File: src/rtl/stream_window_sum.sv
// Sliding-window sum over the last LENGTH accepted samples, using an external delay chain for history.
// Latency: one clock from an accepted sample to o_val with the updated sum.
// Backpressure: single output register; i_rdy = !o_val | o_rdy, so a stalled output stalls input and the chain.
module stream_window_sum #(
    parameter int WIDTH  = 16,
    parameter int LENGTH = 64
) (
    input  logic                                clk,
    input  logic                                reset,
    input  logic                                clear,
    input  logic [WIDTH-1:0]                    i_dat,
    input  logic                                i_val,
    output logic                                i_rdy,
    output logic [WIDTH+$clog2(LENGTH)-1:0]     o_dat,
    output logic                                o_val,
    input  logic                                o_rdy,
    output logic                                o_full,
    output logic                                chain_ena,
    output logic [WIDTH-1:0]                    chain_idat,
    input  logic [WIDTH-1:0]                    chain_odat
);

    localparam int SWIDTH = WIDTH + $clog2(LENGTH);
    localparam int CW     = $clog2(LENGTH + 1);
    localparam logic [CW-1:0] CNT_MAX = CW'(LENGTH);

    logic [SWIDTH-1:0] sum;
    logic [SWIDTH-1:0] sum_next;
    logic [CW-1:0]     cnt;
    logic [CW-1:0]     cnt_next;
    logic [WIDTH-1:0]  leaving;
    logic              accept;

    assign i_rdy      = !o_val || o_rdy;
    assign accept     = i_val && i_rdy && !clear;
    assign chain_ena  = accept;
    assign chain_idat = i_dat;
    assign o_dat      = sum;

    // Next window state: the tail sample only leaves once the window is fully populated,
    // so chain contents left over from before reset/clear never reach the sum.
    always_comb begin
        leaving  = '0;
        cnt_next = cnt;
        if (cnt == CNT_MAX) begin
            leaving = chain_odat;
        end
        if (cnt != CNT_MAX) begin
            cnt_next = cnt + 1'b1;
        end
        // Modular arithmetic at SWIDTH bits: the true result always fits, so any
        // intermediate wrap of sum + i_dat cancels out in the subtraction.
        sum_next = sum + SWIDTH'(i_dat) - SWIDTH'(leaving);
    end

    // Window sum, fill count and full flag; clear has priority over a concurrent accept.
    always_ff @(posedge clk or posedge reset) begin
        if (reset) begin
            sum    <= '0;
            cnt    <= '0;
            o_full <= 1'b0;
        end else if (clear) begin
            sum    <= '0;
            cnt    <= '0;
            o_full <= 1'b0;
        end else if (accept) begin
            sum    <= sum_next;
            cnt    <= cnt_next;
            o_full <= (cnt_next == CNT_MAX);
        end
    end

    // Output valid: set by an accept, dropped when consumed without a replacement.
    always_ff @(posedge clk or posedge reset) begin
        if (reset) begin
            o_val <= 1'b0;
        end else if (clear) begin
            o_val <= 1'b0;
        end else if (accept) begin
            o_val <= 1'b1;
        end else if (o_rdy) begin
            o_val <= 1'b0;
        end
    end

endmodule

File: config.mk
export PLATFORM = asap7
export DESIGN_NAME = stream_window_sum
export DESIGN_NICKNAME = d
export VERILOG_FILES = /design/src/rtl/stream_window_sum.sv
export SDC_FILE = /design/constraint.sdc
export NUM_CORES = 1
export LEC_CHECK = 0
export BUFFER_PORTS_ARGS = -buffer_cell BUFx4_ASAP7_75t_R
export CAP_MARGIN = 20
export CORE_UTILIZATION = 40
export CORNER = WC
export DETAILED_ROUTE_END_ITERATION = 8
export GPL_ROUTABILITY_DRIVEN = 0
export PLACE_DENSITY_LB_ADDON = 0.3
export SYNTH_ARGS = -nofsm -noshare
export SYNTH_HDL_FRONTEND = slang
export SYNTH_SLANG_ARGS = --single-unit
File: constraint.sdc
# times in ps, capacitances in fF
create_clock -name clk -period 1155 [get_ports clk]
set_clock_uncertainty 20 [all_clocks]
set_input_delay 231 -clock clk [delete_from_list [all_inputs] [get_ports clk]]
set_output_delay 231 -clock clk [all_outputs]
set_load 3 [all_outputs]
# After elaboration in Yosys (flattened, before gate mapping)

Cells that the tools add are included.

Register bits after elaboration: 31
Output and inout port bits: 42
Logic and storage cells: 28

Add/subtract/negate cells: 3
Equality and inequality tests: 3
Multiplexer cells: 11
Reduce and logical (&&, ||, !) cells: 7

Operators with widths:

| operator            | number |
|---|---|
| $mux 22             | 2 |
| $add 22x16->22      | 1 |
| $sub 22x16->22      | 1 |
| $mux 7              | 3 |
| $mux 16             | 1 |
| $eq 7x7->1 const B  | 2 |
| $add 7x1->7 const B | 1 |
| $ne 7x7->1 const B  | 1 |
| $mux 1              | 5 |
| $reduce_bool 3->1   | 1 |
| $logic_and 1x1->1   | 2 |
| $logic_not 1->1     | 2 |
| $reduce_bool 2->1   | 1 |
| $logic_or 1x1->1    | 1 |

# Longest topological paths before layout

Gate-level depths: netlist (run 1).

Word-level depth: 6
Depth in mapped cells: 17
Mapped depth without buffers: 15

# Worst setup path before layout (run 1)

No wires, ideal clock.

Path kind: reg2reg
Start: register cnt[0]
End: register sum[15], in the netlist o_dat[15]
Setup time: 41.4 ps
Arrival time: 927.7 ps
Setup slack: 165.9 ps
Cell stages (with the launch flop): 16
Cells stage by stage: DFFASRHQNx1 -> AND3x1 -> AND5x2 -> BUFx2 -> BUFx2 -> NAND2x1 -> FAx1 -> XNOR2x1 -> OR4x1 -> AO21x1 -> OA211x2 -> OAI21x1 -> AO21x1 -> AO21x1 -> XNOR2x2 -> OAI22x1

Word-level cells in the longest chain between the ends: 5

RTL lines:

| element                | line | source |
|---|---|---|
| from (decl)            | 29   | `logic [CW-1:0] cnt;` |
| from (signal assigned) | 68   | `cnt <= cnt_next;` |
| $eq 7x7->1             | 45   | `if (cnt == CNT_MAX) begin` |
| $mux 16                | 45   |  |
| $sub 22x16->22         | 53   | `sum_next = sum + SWIDTH'(i_dat) - SWIDTH'(leaving);` |
| $mux 22                | 66   | `end else if (accept) begin` |
| $mux 22                | 62   | `end else if (clear) begin` |
| to (signal assigned)   | 67   | `sum <= sum_next;` |
| to (decl)              | 27   | `logic [SWIDTH-1:0] sum;` |

Every way passes these cells. The select of a mux whose other input is x is not followed.
A chain may end at the register's enable or synchronous reset.

# Final worst setup path (run 1)

Start: register cnt[0]
End: register sum[20], in the netlist o_dat[20]

The elaborated chain is that of the path after synthesis.

==> results.sh, run 1 <==
export IMPL_start_util_pct=40.6
export IMPL_hold_buffers=0
export IMPL_rsz0062_at_grt="false"
export IMPL_clock_latency_ps=79
export IMPL_cp_slowest_stage_delay_ps=156
export IMPL_hold_depth=1
export IMPL_core_area_um2=117
export IMPL_grt_first_pass_wirelength_um=1730
export IMPL_path_clk_slew_ps=32
export IMPL_wl_m3_um=545
export IMPL_area_growth_pct=20.6
export IMPL_drive_above_1_share_pct=43.4
export IMPL_synth_seq_cells=31
export IMPL_vias=3706
export IMPL_track_usage_pct=7.99
export IMPL_relSlewSlack_pct=21.6
export IMPL_antenna_cells=0
export IMPL_synth_seq_area_share_pct=24.7
export IMPL_dp_hpwl_um=825
export IMPL_die_area_um2=167
export IMPL_setup_worst_path_end_class="register"
export IMPL_fmax_mhz=1060
export IMPL_hold_end="o_dat[12]"
export IMPL_place_area_um2=56.5
export IMPL_cpMaxStageDelayCell="FAx1"
export IMPL_worstHoldPathType="reg2reg"
export IMPL_synth_top_area_cell="DFFASRHQNx1"
export IMPL_drt_wirelength_per_cell_um=1.98
export IMPL_io_pins=79
export IMPL_crit_fanout=13
export IMPL_power_density_nw_per_um2=2880
export IMPL_yosysTopAreaCellShare_pct=24.7
export IMPL_drc=0
export IMPL_report_final_hold_viol_count=0
export IMPL_cts_root_buf="BUFx4"
export IMPL_wl_m2_um=391
export IMPL_grt_overflow=0
export IMPL_die_y_um=12.9
export IMPL_status="completed"
export IMPL_postCtsSetupBuffers=0
export IMPL_nNetsFinal=517
export IMPL_reg2reg_to="o_dat[20]"
export IMPL_worstSetupStartpointType="register"
export IMPL_die_w_um=12.9
export IMPL_drt_wl_total_um=1080
export IMPL_tightest_slew_ps=251
export IMPL_grt_max_degree=32
export IMPL_avgSynthCellArea_um2=0.123
export IMPL_ir_worst_vdd_v=0.00132
export IMPL_drv_slew=0
export IMPL_tns_ps=0
export IMPL_startpoint="cnt[0]"
export IMPL_r2r_cells=14
export IMPL_worstSetupPathType="reg2reg"
export IMPL_yosysWarnings=1
export IMPL_dr_pass1_iters=4
export IMPL_final_cell_area_um2=57.4
export IMPL_synth_main_ff_cell="DFFASRHQNx1"
export IMPL_cts_buffer_depth=2
export IMPL_synth_area_leaders="DFFASRHQNx1 (25%), FAx1 (6.9%), BUFx2 (6.4%)"
export IMPL_portBuffers=78
export IMPL_route_m4_wl_um=110
export IMPL_period_needed_ps=945
export IMPL_worst_ep_required_time_ps=1185
export IMPL_cts_tree="built"
export IMPL_cts_resized_gates=0
export IMPL_synth_cell_types=30
export IMPL_arrival_ps=975
export IMPL_syn_inst=387
export IMPL_crit_path_cell_trace="AND3x1 > AND5x2 > NAND2x1 > FAx1 > FAx1 > INVx1 > MAJx2 > OA21x2 > OR3x1 > AO21x1 > AND2x2 > AOI22x1 > OR3x1 > AND3x1"
export IMPL_syn_area_um2=47.6
export IMPL_hold_start="o_dat[12]"
export IMPL_worstReg2RegStart="cnt[0]"
export IMPL_finalCritPeriodShare_pct=81.8
export IMPL_cap_violations=0
export IMPL_async_reset_ff_share_pct=100
export IMPL_cts_buffers=5
export IMPL_p_leak_nw=611
export IMPL_grt_pass1_vias=3570
export IMPL_drt_iter0_markers=105
export IMPL_reg2reg_setup_slack_ps=210
export IMPL_via_per_inst=6.80
export IMPL_cts_sinks=31
export IMPL_postRouteAntennaNets=0
export IMPL_htreeDepth=2
export IMPL_setup_violations=0
export IMPL_fp_row_count=40
==> cell usage in the layout, fill, tap and decap left out <==
| cell type | n |
|---|---|
| AND2x2 | 17 |
| AND3x1 | 21 |
| AND4x1 | 2 |
| AND5x1 | 1 |
| AND5x2 | 1 |
| AO21x1 | 28 |
| AO32x1 | 1 |
| AOI211x1 | 1 |
| AOI21x1 | 7 |
| AOI221x1 | 1 |
| AOI22x1 | 1 |
| BUFx10 | 1 |
| BUFx2 | 4 |
| BUFx4 | 83 |
| BUFx8 | 1 |
| DFFASRHQNx1 | 31 |
| FAx1 | 16 |
| INVx1 | 41 |
| INVx2 | 1 |
| INVx3 | 1 |
| MAJx2 | 14 |
| NAND2x1 | 27 |
| NOR2x1 | 7 |
| OA211x2 | 19 |
| OA21x2 | 15 |
| OAI21x1 | 9 |
| OAI22x1 | 4 |
| OR2x2 | 14 |
| OR3x1 | 19 |
| OR4x1 | 11 |
| OR5x1 | 1 |
| TIEHIx1 | 31 |
| XNOR2x1 | 3 |
| XNOR2x2 | 14 |
| XOR2x2 | 17 |
==> critical path: cells and delay by family, from the launching register on <==
kind                       cells  cell delay [ps]
DFF                            1              116
buffers and inverters          1               36
AOI/OAI and AO/OA              3              115
adders and majority gates      3              267
and+or+nand+nor                7              359
==> kinds of logic (layout without fill, tap and decap cells) <==
kind of cell,count (synthesis),count (layout),share of synthesized area [%]
adders and majority gates,30,30,10.7
and+or+nand+nor,121,121,23.2
buffers and inverters,84,132,10.3
DFF,31,31,24.7
AOI/OAI and AO/OA,86,86,19.5
other,1,31,0.0919
xor gates and xnor gates,34,34,11.5
==> where the power goes <==
group	switching (mW)	leakage, nW	total, mW	internal, mW
logic	0.0536	532	0.115	0.0610
registers	0.00554	61.9	0.0295	0.0239
clock network	0.00928	16.9	0.0208	0.0115
==> synthesized netlist by cell type, types with 15 or more instances <==
library cell	n
NAND2x1	27
AND2x2	17
AND3x1	21
XOR2x2	17
BUFx2	42
DFFASRHQNx1	31
INVx1	42
FAx1	16
OA21x2	15
AO21x1	28
OA211x2	19
OR3x1	19
==> per-layer routing <==
metal  share of wire [%]  vias to the layer above  GRT usage [%]
M7                     0                        -              0
M2                    36                     2061           17.8
M1                     -                     1365              -
M3                    51                      238           16.9
M4                    10                       42           2.36
M5                   2.8                        0           1.74
M6                     0                        0              0
==> worst max path at each step <==
stage	endpoint	slack (ps)	depth (start not counted)
final	o_dat[20]	210	14
after global routing	o_dat[20]	173	14
after CTS	o_dat[20]	212	14
after detailed placement	o_dat[20]	215	14
after global placement	o_dat[20]	236	14
after floorplan	o_dat[15]	166	15
==> registers in the layout, indices dropped and copies added, names as in the netlist <==
name	flops
o_full	1
cnt	7
o_dat	22
o_val	1
==> stage by stage <==
| step | total power [mW] | instances | hold WS (ps) | util [%] | worst slack (ps) |
|---|---|---|---|---|---|
| floorplan | 0.127 | 417 | 59.7 | - | 166 |
| global placement | 0.144 | 537 | 62.8 | 48.2 | 236 |
| detailed placement | 0.145 | 537 | 64.0 | 48.2 | 215 |
| CTS | 0.166 | 545 | 63.9 | 49.0 | 212 |
| global route | 0.172 | 545 | 65.9 | 49.0 | 173 |
| finish | 0.165 | 545 | 63.4 | 49.0 | 210 |
==> layout make-up <==
cell class	instances	area, µm²
clock buffer	7	0.889
clock inverter	1	0.0729
fill	671	59.8
inverter	42	1.85
multi-input combinational	271	30.9
sequential	31	11.8
tap	80	2.33
tie	31	1.36
timing repair buffer	82	8.25
(Power assumes the default switching activity.)
==> inputs of run 2 (changes only) <==
- clock period: 1155 -> 763 ps (I/O delays scaled with it)
==> run 2 against run 1 <==
  * The run now ends with negative setup slack unresolved
  * Critical path depth is the same
  * Hold slack lost 1.3 ps
  * Non-clock buffer count grew 81
  * Final cell count grew 15%
  * Largest cell class unchanged
  * Global-route usage grew 0.58 points
  * Register-to-register slack lost 250 ps
  * Via count grew 9.3%
  * Critical path type unchanged
  * Sequential share of layout area shrank 2.1 points
  * Highest routed layer unchanged
==> results.sh, run 2 (synthesized netlist as in run 1, its figures left out) <==
export IMPL_relSlewSlack_pct=27.2
export IMPL_fmax_mhz=1250
export IMPL_p_switching_mw=0.111
export IMPL_finalCritPeriodShare_pct=105
export IMPL_htreeDepth=2
export IMPL_fp_row_count=40
export IMPL_grt_overflow=0
export IMPL_status="finished, violations left"
export IMPL_path_clk_slew_ps=33
export IMPL_dr_pass1_iters=4
export IMPL_power_density_nw_per_um2=4360
export IMPL_antenna_cells=0
export IMPL_p_leak_nw=734
export IMPL_nNetsFinal=598
export IMPL_final_cell_area_um2=64.0
export IMPL_cp_common_cell="AO21x1"
export IMPL_drc=0
export IMPL_dp_hpwl_um=893
export IMPL_cp_slowest_stage_delay_ps=99
export IMPL_cts_buffer_depth=2
export IMPL_clock_latency_ps=80
export IMPL_tightest_slew_ps=233
export IMPL_setup_worst_path_end_class="register"
export IMPL_drt_wirelength_per_cell_um=1.82
export IMPL_worstSetupStartpointType="register"
export IMPL_place_area_um2=61.3
export IMPL_io_pins=79
export IMPL_die_area_um2=167
export IMPL_ir_worst_vdd_v=0.00205
export IMPL_endpoint="o_dat[15]"
export IMPL_reg2reg_to="o_dat[15]"
export IMPL_startpoint="cnt[6]"
export IMPL_p_int_mw=0.167
export IMPL_worstHoldPathType="reg2reg"
export IMPL_dp_slack_ps=-65.0
export IMPL_final_common_cell="BUFx4"
export IMPL_cts_root_buf="BUFx4"
export IMPL_die_y_um=12.9
export IMPL_pwr_share_seq_pct=15.8
export IMPL_report_final_hold_viol_count=0
export IMPL_grt_first_pass_wirelength_um=1850
export IMPL_worstReg2RegStart="cnt[6]"
export IMPL_swShare_pct=39.8
export IMPL_crit_path_cell_trace="INVx1 > AND5x2 > BUFx6f > NAND2x2 > FAx1 > XNOR2x2 > OR4x1 > AO21x1 > OA211x2 > OAI21x1 > AO21x1 > AO21x1 > XNOR2x2 > OAI22x1"
export IMPL_drive_above_1_share_pct=52.7
export IMPL_postLayoutSetupSlackWorst_ps=-38.1
export IMPL_path_delay_family="compound AO/OA/AOI/OAI gates"
export IMPL_r2r_cells=14
export IMPL_rsz0062_at_grt="true"
export IMPL_cap_violations=0
export IMPL_area_growth_pct=34.4
export IMPL_arrival_ps=829
export IMPL_worst_ep_required_time_ps=791
export IMPL_start_util_pct=40.6
export IMPL_drt_iter0_markers=60
export IMPL_period_needed_ps=801
export IMPL_violations="negative setup slack"
export IMPL_core_area_um2=117
export IMPL_cts_tree="built"
export IMPL_cp_depth=14
export IMPL_via_per_inst=6.47
export IMPL_combPwrFrac_pct=72.7
export IMPL_grt_pass1_vias=3972
export IMPL_crit_fanout=5
export IMPL_cts_sinks=31
export IMPL_finalCoreUtilization_pct=54.6
export IMPL_postRouteAntennaNets=0
export IMPL_track_usage_pct=8.57
export IMPL_clockPowerShare_pct=11.5
export IMPL_setup_violations=13
export IMPL_drv_slew=0
export IMPL_crit_buf_inv=2
export IMPL_vias=4052
export IMPL_worstSetupPathType="reg2reg"
export IMPL_portBuffers=78
export IMPL_final_cell_mix="BUFx4 (83), BUFx2 (67), INVx1 (41), DFFASRHQNx1 (31), TIEHIx1 (31)"
export IMPL_p_total_mw=0.279
export IMPL_cts_buffers=5
export IMPL_largest_reg_flops=22
export IMPL_drt_wl_total_um=1140
export IMPL_cpMaxStageDelayCell="DFFASRHQNx1"
export IMPL_reg2reg_setup_slack_ps=-38
export IMPL_grt_max_degree=32
export IMPL_die_w_um=12.9
## run 2: cell types whose count changed in the layout (fill, tap and decap cells not counted), sizes merged
cell and change:
BUF +81
## run 2: how the worst min path moves through the flow
stage	from	end	slack, ps	cells after the start
after floorplan	o_dat[9]	o_dat[9]	60	1
after global placement	o_dat[15]	o_dat[15]	63	1
after detailed placement	o_dat[15]	o_dat[15]	64	1
after CTS	o_dat[15]	o_dat[15]	64	1
after global routing	o_dat[15]	o_dat[15]	65	1
final	o_dat[15]	o_dat[15]	62	1
## run 2: final cells by class
| cell class | instances | area, µm² |
|---|---|---|
| fillers | 651 | 53.2 |
| multi-input cells | 271 | 31.2 |
| repair buffers | 163 | 14.6 |
| flip-flops and latches | 31 | 11.8 |
| well taps | 80 | 2.33 |
| inverters | 42 | 1.85 |
| tie cells | 31 | 1.36 |
| clock buffers | 7 | 0.889 |
| clock inverters | 1 | 0.0729 |
## run 2: per-layer routing
metal | global-route usage [%] | vias to the layer above | wire length [µm]
M1 | - | 1529 | -
M2 | 18.5 | 2243 | 413
M3 | 18.2 | 223 | 584
M4 | 2.09 | 57 | 90
M5 | 2.88 | 0 | 54
M6 | 0 | 0 | 0
M7 | 0 | - | 0
## run 2: stage by stage
stage | setup TNS (ps) | hold slack (ps) | instances
after CTS | -390 | 63.7 | 622
after global routing | -680 | 64.6 | 626
final | -327 | 62.1 | 626
after global placement | -265 | 63.1 | 599
after detailed placement | -426 | 63.8 | 599
after floorplan | -1670 | 59.7 | 417
## run 2: power groups by stage
stage	logic [mW]	clock network [mW]	registers, mW
2_1_floorplan	0.151	0	0.0409
3_3_place_gp	0.194	0	0.0446
5_1_grt	0.212	0.0338	0.0448
4_1_cts	0.201	0.0323	0.0440
6_report	0.203	0.0321	0.0440
3_5_place_dp	0.195	0	0.0448
## run 2: repair_timing
action / in CTS / in global routing
pin swaps: 23 / 10
setup endpoints to repair: 15 / 15
cloned: 1 / 0
hold buffers: 0 / 0
hold endpoints to repair: 0 / 0
setup buffers: 14 / 4
resized for setup: 6 / 4
## run 2: worst register-to-register path: cells and delay by family (launching register included)
kind / cells / stage delay [ps]
buf+inv: 2 / 67
compound gates: 6 / 228
xor+xnor: 2 / 129
simple gates: 3 / 149
fa+ha+maj: 1 / 78
flops: 1 / 99
==> inputs of run 3 (changes only) <==
- ABC_AREA: unset -> 1
==> run 3 against run 2 <==
  * The flow now finishes without violations
  * Clock-buffer cell count decreased by 1
  * Sequential power is 4% higher
  * Fmax grew 7.7%
  * Cell area down 3.5%
  * Routed wire length shrank 10%
  * Total power grew 6.1%
  * Flip-flop and latch count unchanged
  * Critical path depth up 1
  * Critical endpoint is now o_dat[18]
==> results.sh, run 3 <==
export IMPL_status="completed"
export IMPL_final_common_cell="BUFx4"
export IMPL_largest_reg_flops=22
export IMPL_via_per_inst=6.07
export IMPL_synth_cell_types=33
export IMPL_cts_sinks=31
export IMPL_cap_violations=0
export IMPL_placed_cells=577
export IMPL_vias=3730
export IMPL_reg2reg_to="o_dat[18]"
export IMPL_tightest_slew_ps=265
export IMPL_synth_seq_cells=31
export IMPL_synth_main_ff_cell="DFFASRHQNx1"
export IMPL_dp_slack_ps=-52.2
export IMPL_worstHoldPathType="reg2reg"
export IMPL_worstReg2RegStart="cnt[2]"
export IMPL_fp_row_count=40
export IMPL_path_clk_slew_ps=35
export IMPL_ir_worst_vdd_v=0.00206
export IMPL_worst_ep_required_time_ps=784
export IMPL_grt_overflow=0
export IMPL_synth_most_common_cell="INVx1"
export IMPL_hold_start="o_dat[11]"
export IMPL_final_cell_mix="BUFx4 (83), INVx1 (67), BUFx2 (38), NAND2x1 (37), AO21x1 (35)"
export IMPL_finalCritPeriodShare_pct=97.5
export IMPL_hold_end="o_dat[11]"
export IMPL_drt_wirelength_per_cell_um=1.67
export IMPL_postLayoutSetupSlackWorst_ps=19.5
export IMPL_async_reset_ff_share_pct=100
export IMPL_postRouteAntennaNets=0
export IMPL_avgSynthCellArea_um2=0.117
export IMPL_drive_above_1_share_pct=40.6
export IMPL_p_leak_nw=685
export IMPL_fin_cells=615
export IMPL_timing_hold_ws_ps=62.4
export IMPL_yosysWarnings=1
export IMPL_synthTopCellsByCount="INVx1 (70), NAND2x1 (43), AO21x1 (35), AND2x2 (33), NOR2x1 (32)"
export IMPL_cts_tree="built"
export IMPL_cts_buffers=5
export IMPL_setup_violations=0
export IMPL_grt_first_pass_wirelength_um=1650
export IMPL_report_final_hold_viol_count=0
export IMPL_track_usage_pct=7.49
export IMPL_drt_wl_total_um=1030
export IMPL_drv_slew=0
export IMPL_htreeDepth=2
export IMPL_dp_hpwl_um=821
export IMPL_syn_inst=406
export IMPL_rsz0062_at_grt="true"
export IMPL_drc=0
export IMPL_relSlewSlack_pct=17.3
export IMPL_synth_seq_area_share_pct=24.7
export IMPL_drt_iter0_markers=54
export IMPL_synth_top_area_cell="DFFASRHQNx1"
export IMPL_nNetsFinal=587
export IMPL_power_density_nw_per_um2=4800
export IMPL_portBuffers=78
export IMPL_core_area_um2=117
export IMPL_antenna_cells=0
export IMPL_arrival_ps=765
export IMPL_die_y_um=12.9
export IMPL_crit_fanout=7
export IMPL_cts_buffer_depth=2
export IMPL_worstSetupStartpointType="register"
export IMPL_area_growth_pct=29.8
export IMPL_r2r_cells=15
export IMPL_cts_root_buf="BUFx4"
export IMPL_die_w_um=12.9
export IMPL_hold_depth=1
export IMPL_yosysTopAreaCellShare_pct=24.7
export IMPL_setup_worst_path_end_class="register"
export IMPL_synth_area_leaders="DFFASRHQNx1 (25%), NAND2x1 (7.9%), FAx1 (6.9%)"
export IMPL_clock_latency_ps=80
export IMPL_reg2reg_setup_slack_ps=19
export IMPL_dr_pass1_iters=4
export IMPL_die_area_um2=167
export IMPL_io_pins=79
export IMPL_grt_max_degree=32
export IMPL_syn_area_um2=47.6
export IMPL_grt_pass1_vias=3625
export IMPL_period_needed_ps=744
export IMPL_worstSetupPathType="reg2reg"
export IMPL_fmax_mhz=1340
export IMPL_start_util_pct=40.6
export IMPL_nFillCells=675
==> run 3: repair_timing <==
item,CTS,global route
pin swaps,5,34
setup buffers,5,24
endpoints found under the setup margin,11,10
hold buffers,0,0
gates resized for setup,3,8
gates cloned,0,1
==> run 3: where the power goes <==
group | switching (mW) | internal (mW)
sequential | 0.00782 | 0.0379
combinational | 0.117 | 0.103
clock | 0.0153 | 0.0146
==> run 3: cell families after synthesis <==
kind of cell	Yosys count	synth area share [%]
fa+ha+maj	17	7.14
simple gates	131	25.9
xor+xnor	18	6.10
other cells	1	0.0919
compound gates	104	24.3
buf+inv	104	11.8
flops	31	24.7
==> run 3: worst max path at each step <==
stage	from	depth (start not counted)	endpoint	slack, ps
after CTS	cnt[0]	17	o_dat[18]	0.6
after detailed placement	cnt[1]	17	o_dat[20]	-52
final	cnt[2]	15	o_dat[18]	19
after global placement	cnt[1]	17	o_dat[20]	-27
after global routing	cnt[2]	18	o_dat[20]	-5
after floorplan	cnt[0]	19	o_dat[18]	-58
==> run 3: final cells by class <==
class / count / area [µm²] / area share (%)
repair inverters: 1 / 0.102 / 0.165
tie cells: 31 / 1.36 / 2.20
repair buffers: 122 / 11.3 / 18.3
flip-flops and latches: 31 / 11.8 / 19.0
clock buffers: 6 / 0.714 / 1.16
clock inverters: 2 / 0.175 / 0.283
inverters: 72 / 3.31 / 5.36
well taps: 80 / 2.33 / 3.78
multi-input cells: 270 / 30.7 / 49.7
==> run 3: worst max-delay path: stages (launching register included) <==
cell,delay [ps]
DFFASRHQNx1,113
NAND2x2,31
NOR2x2,23
NAND2x2,37
INVx6,25
BUFx2,37
NAND2x1,20
FAx1,104
XOR2x2,77
AND2x2,41
INVx1,14
OA21x2,38
OAI21x1,18
AOI221x1,38
AND2x2,42
OAI22x1,21
==> run 3: stage by stage <==
| step | util [%] | area (µm²) | TNS, ps | total power, mW |
|---|---|---|---|---|
| 5_1_grt | 52.7 | 61.7 | -15.2 | 0.309 |
| 3_3_place_gp | 49.5 | 58.0 | -80.4 | 0.253 |
| 4_1_cts | 50.6 | 59.4 | 0 | 0.286 |
| 6_report | 52.7 | 61.7 | 0 | 0.296 |
| 2_1_floorplan | - | 49.1 | -315 | 0.218 |
| 3_5_place_dp | 49.5 | 58.0 | -258 | 0.254 |
==> run 3: per-layer routing <==
layer	vias to the layer above	part of all wire [%]	routed length (µm)	track usage, %
M5	0	2.3	24	1.59
M4	36	8.9	92	2.74
M3	197	50	509	15.5
M7	-	0	0	0
M1	1460	-	-	-
M6	0	0	0	0
M2	2037	39	400	16.7
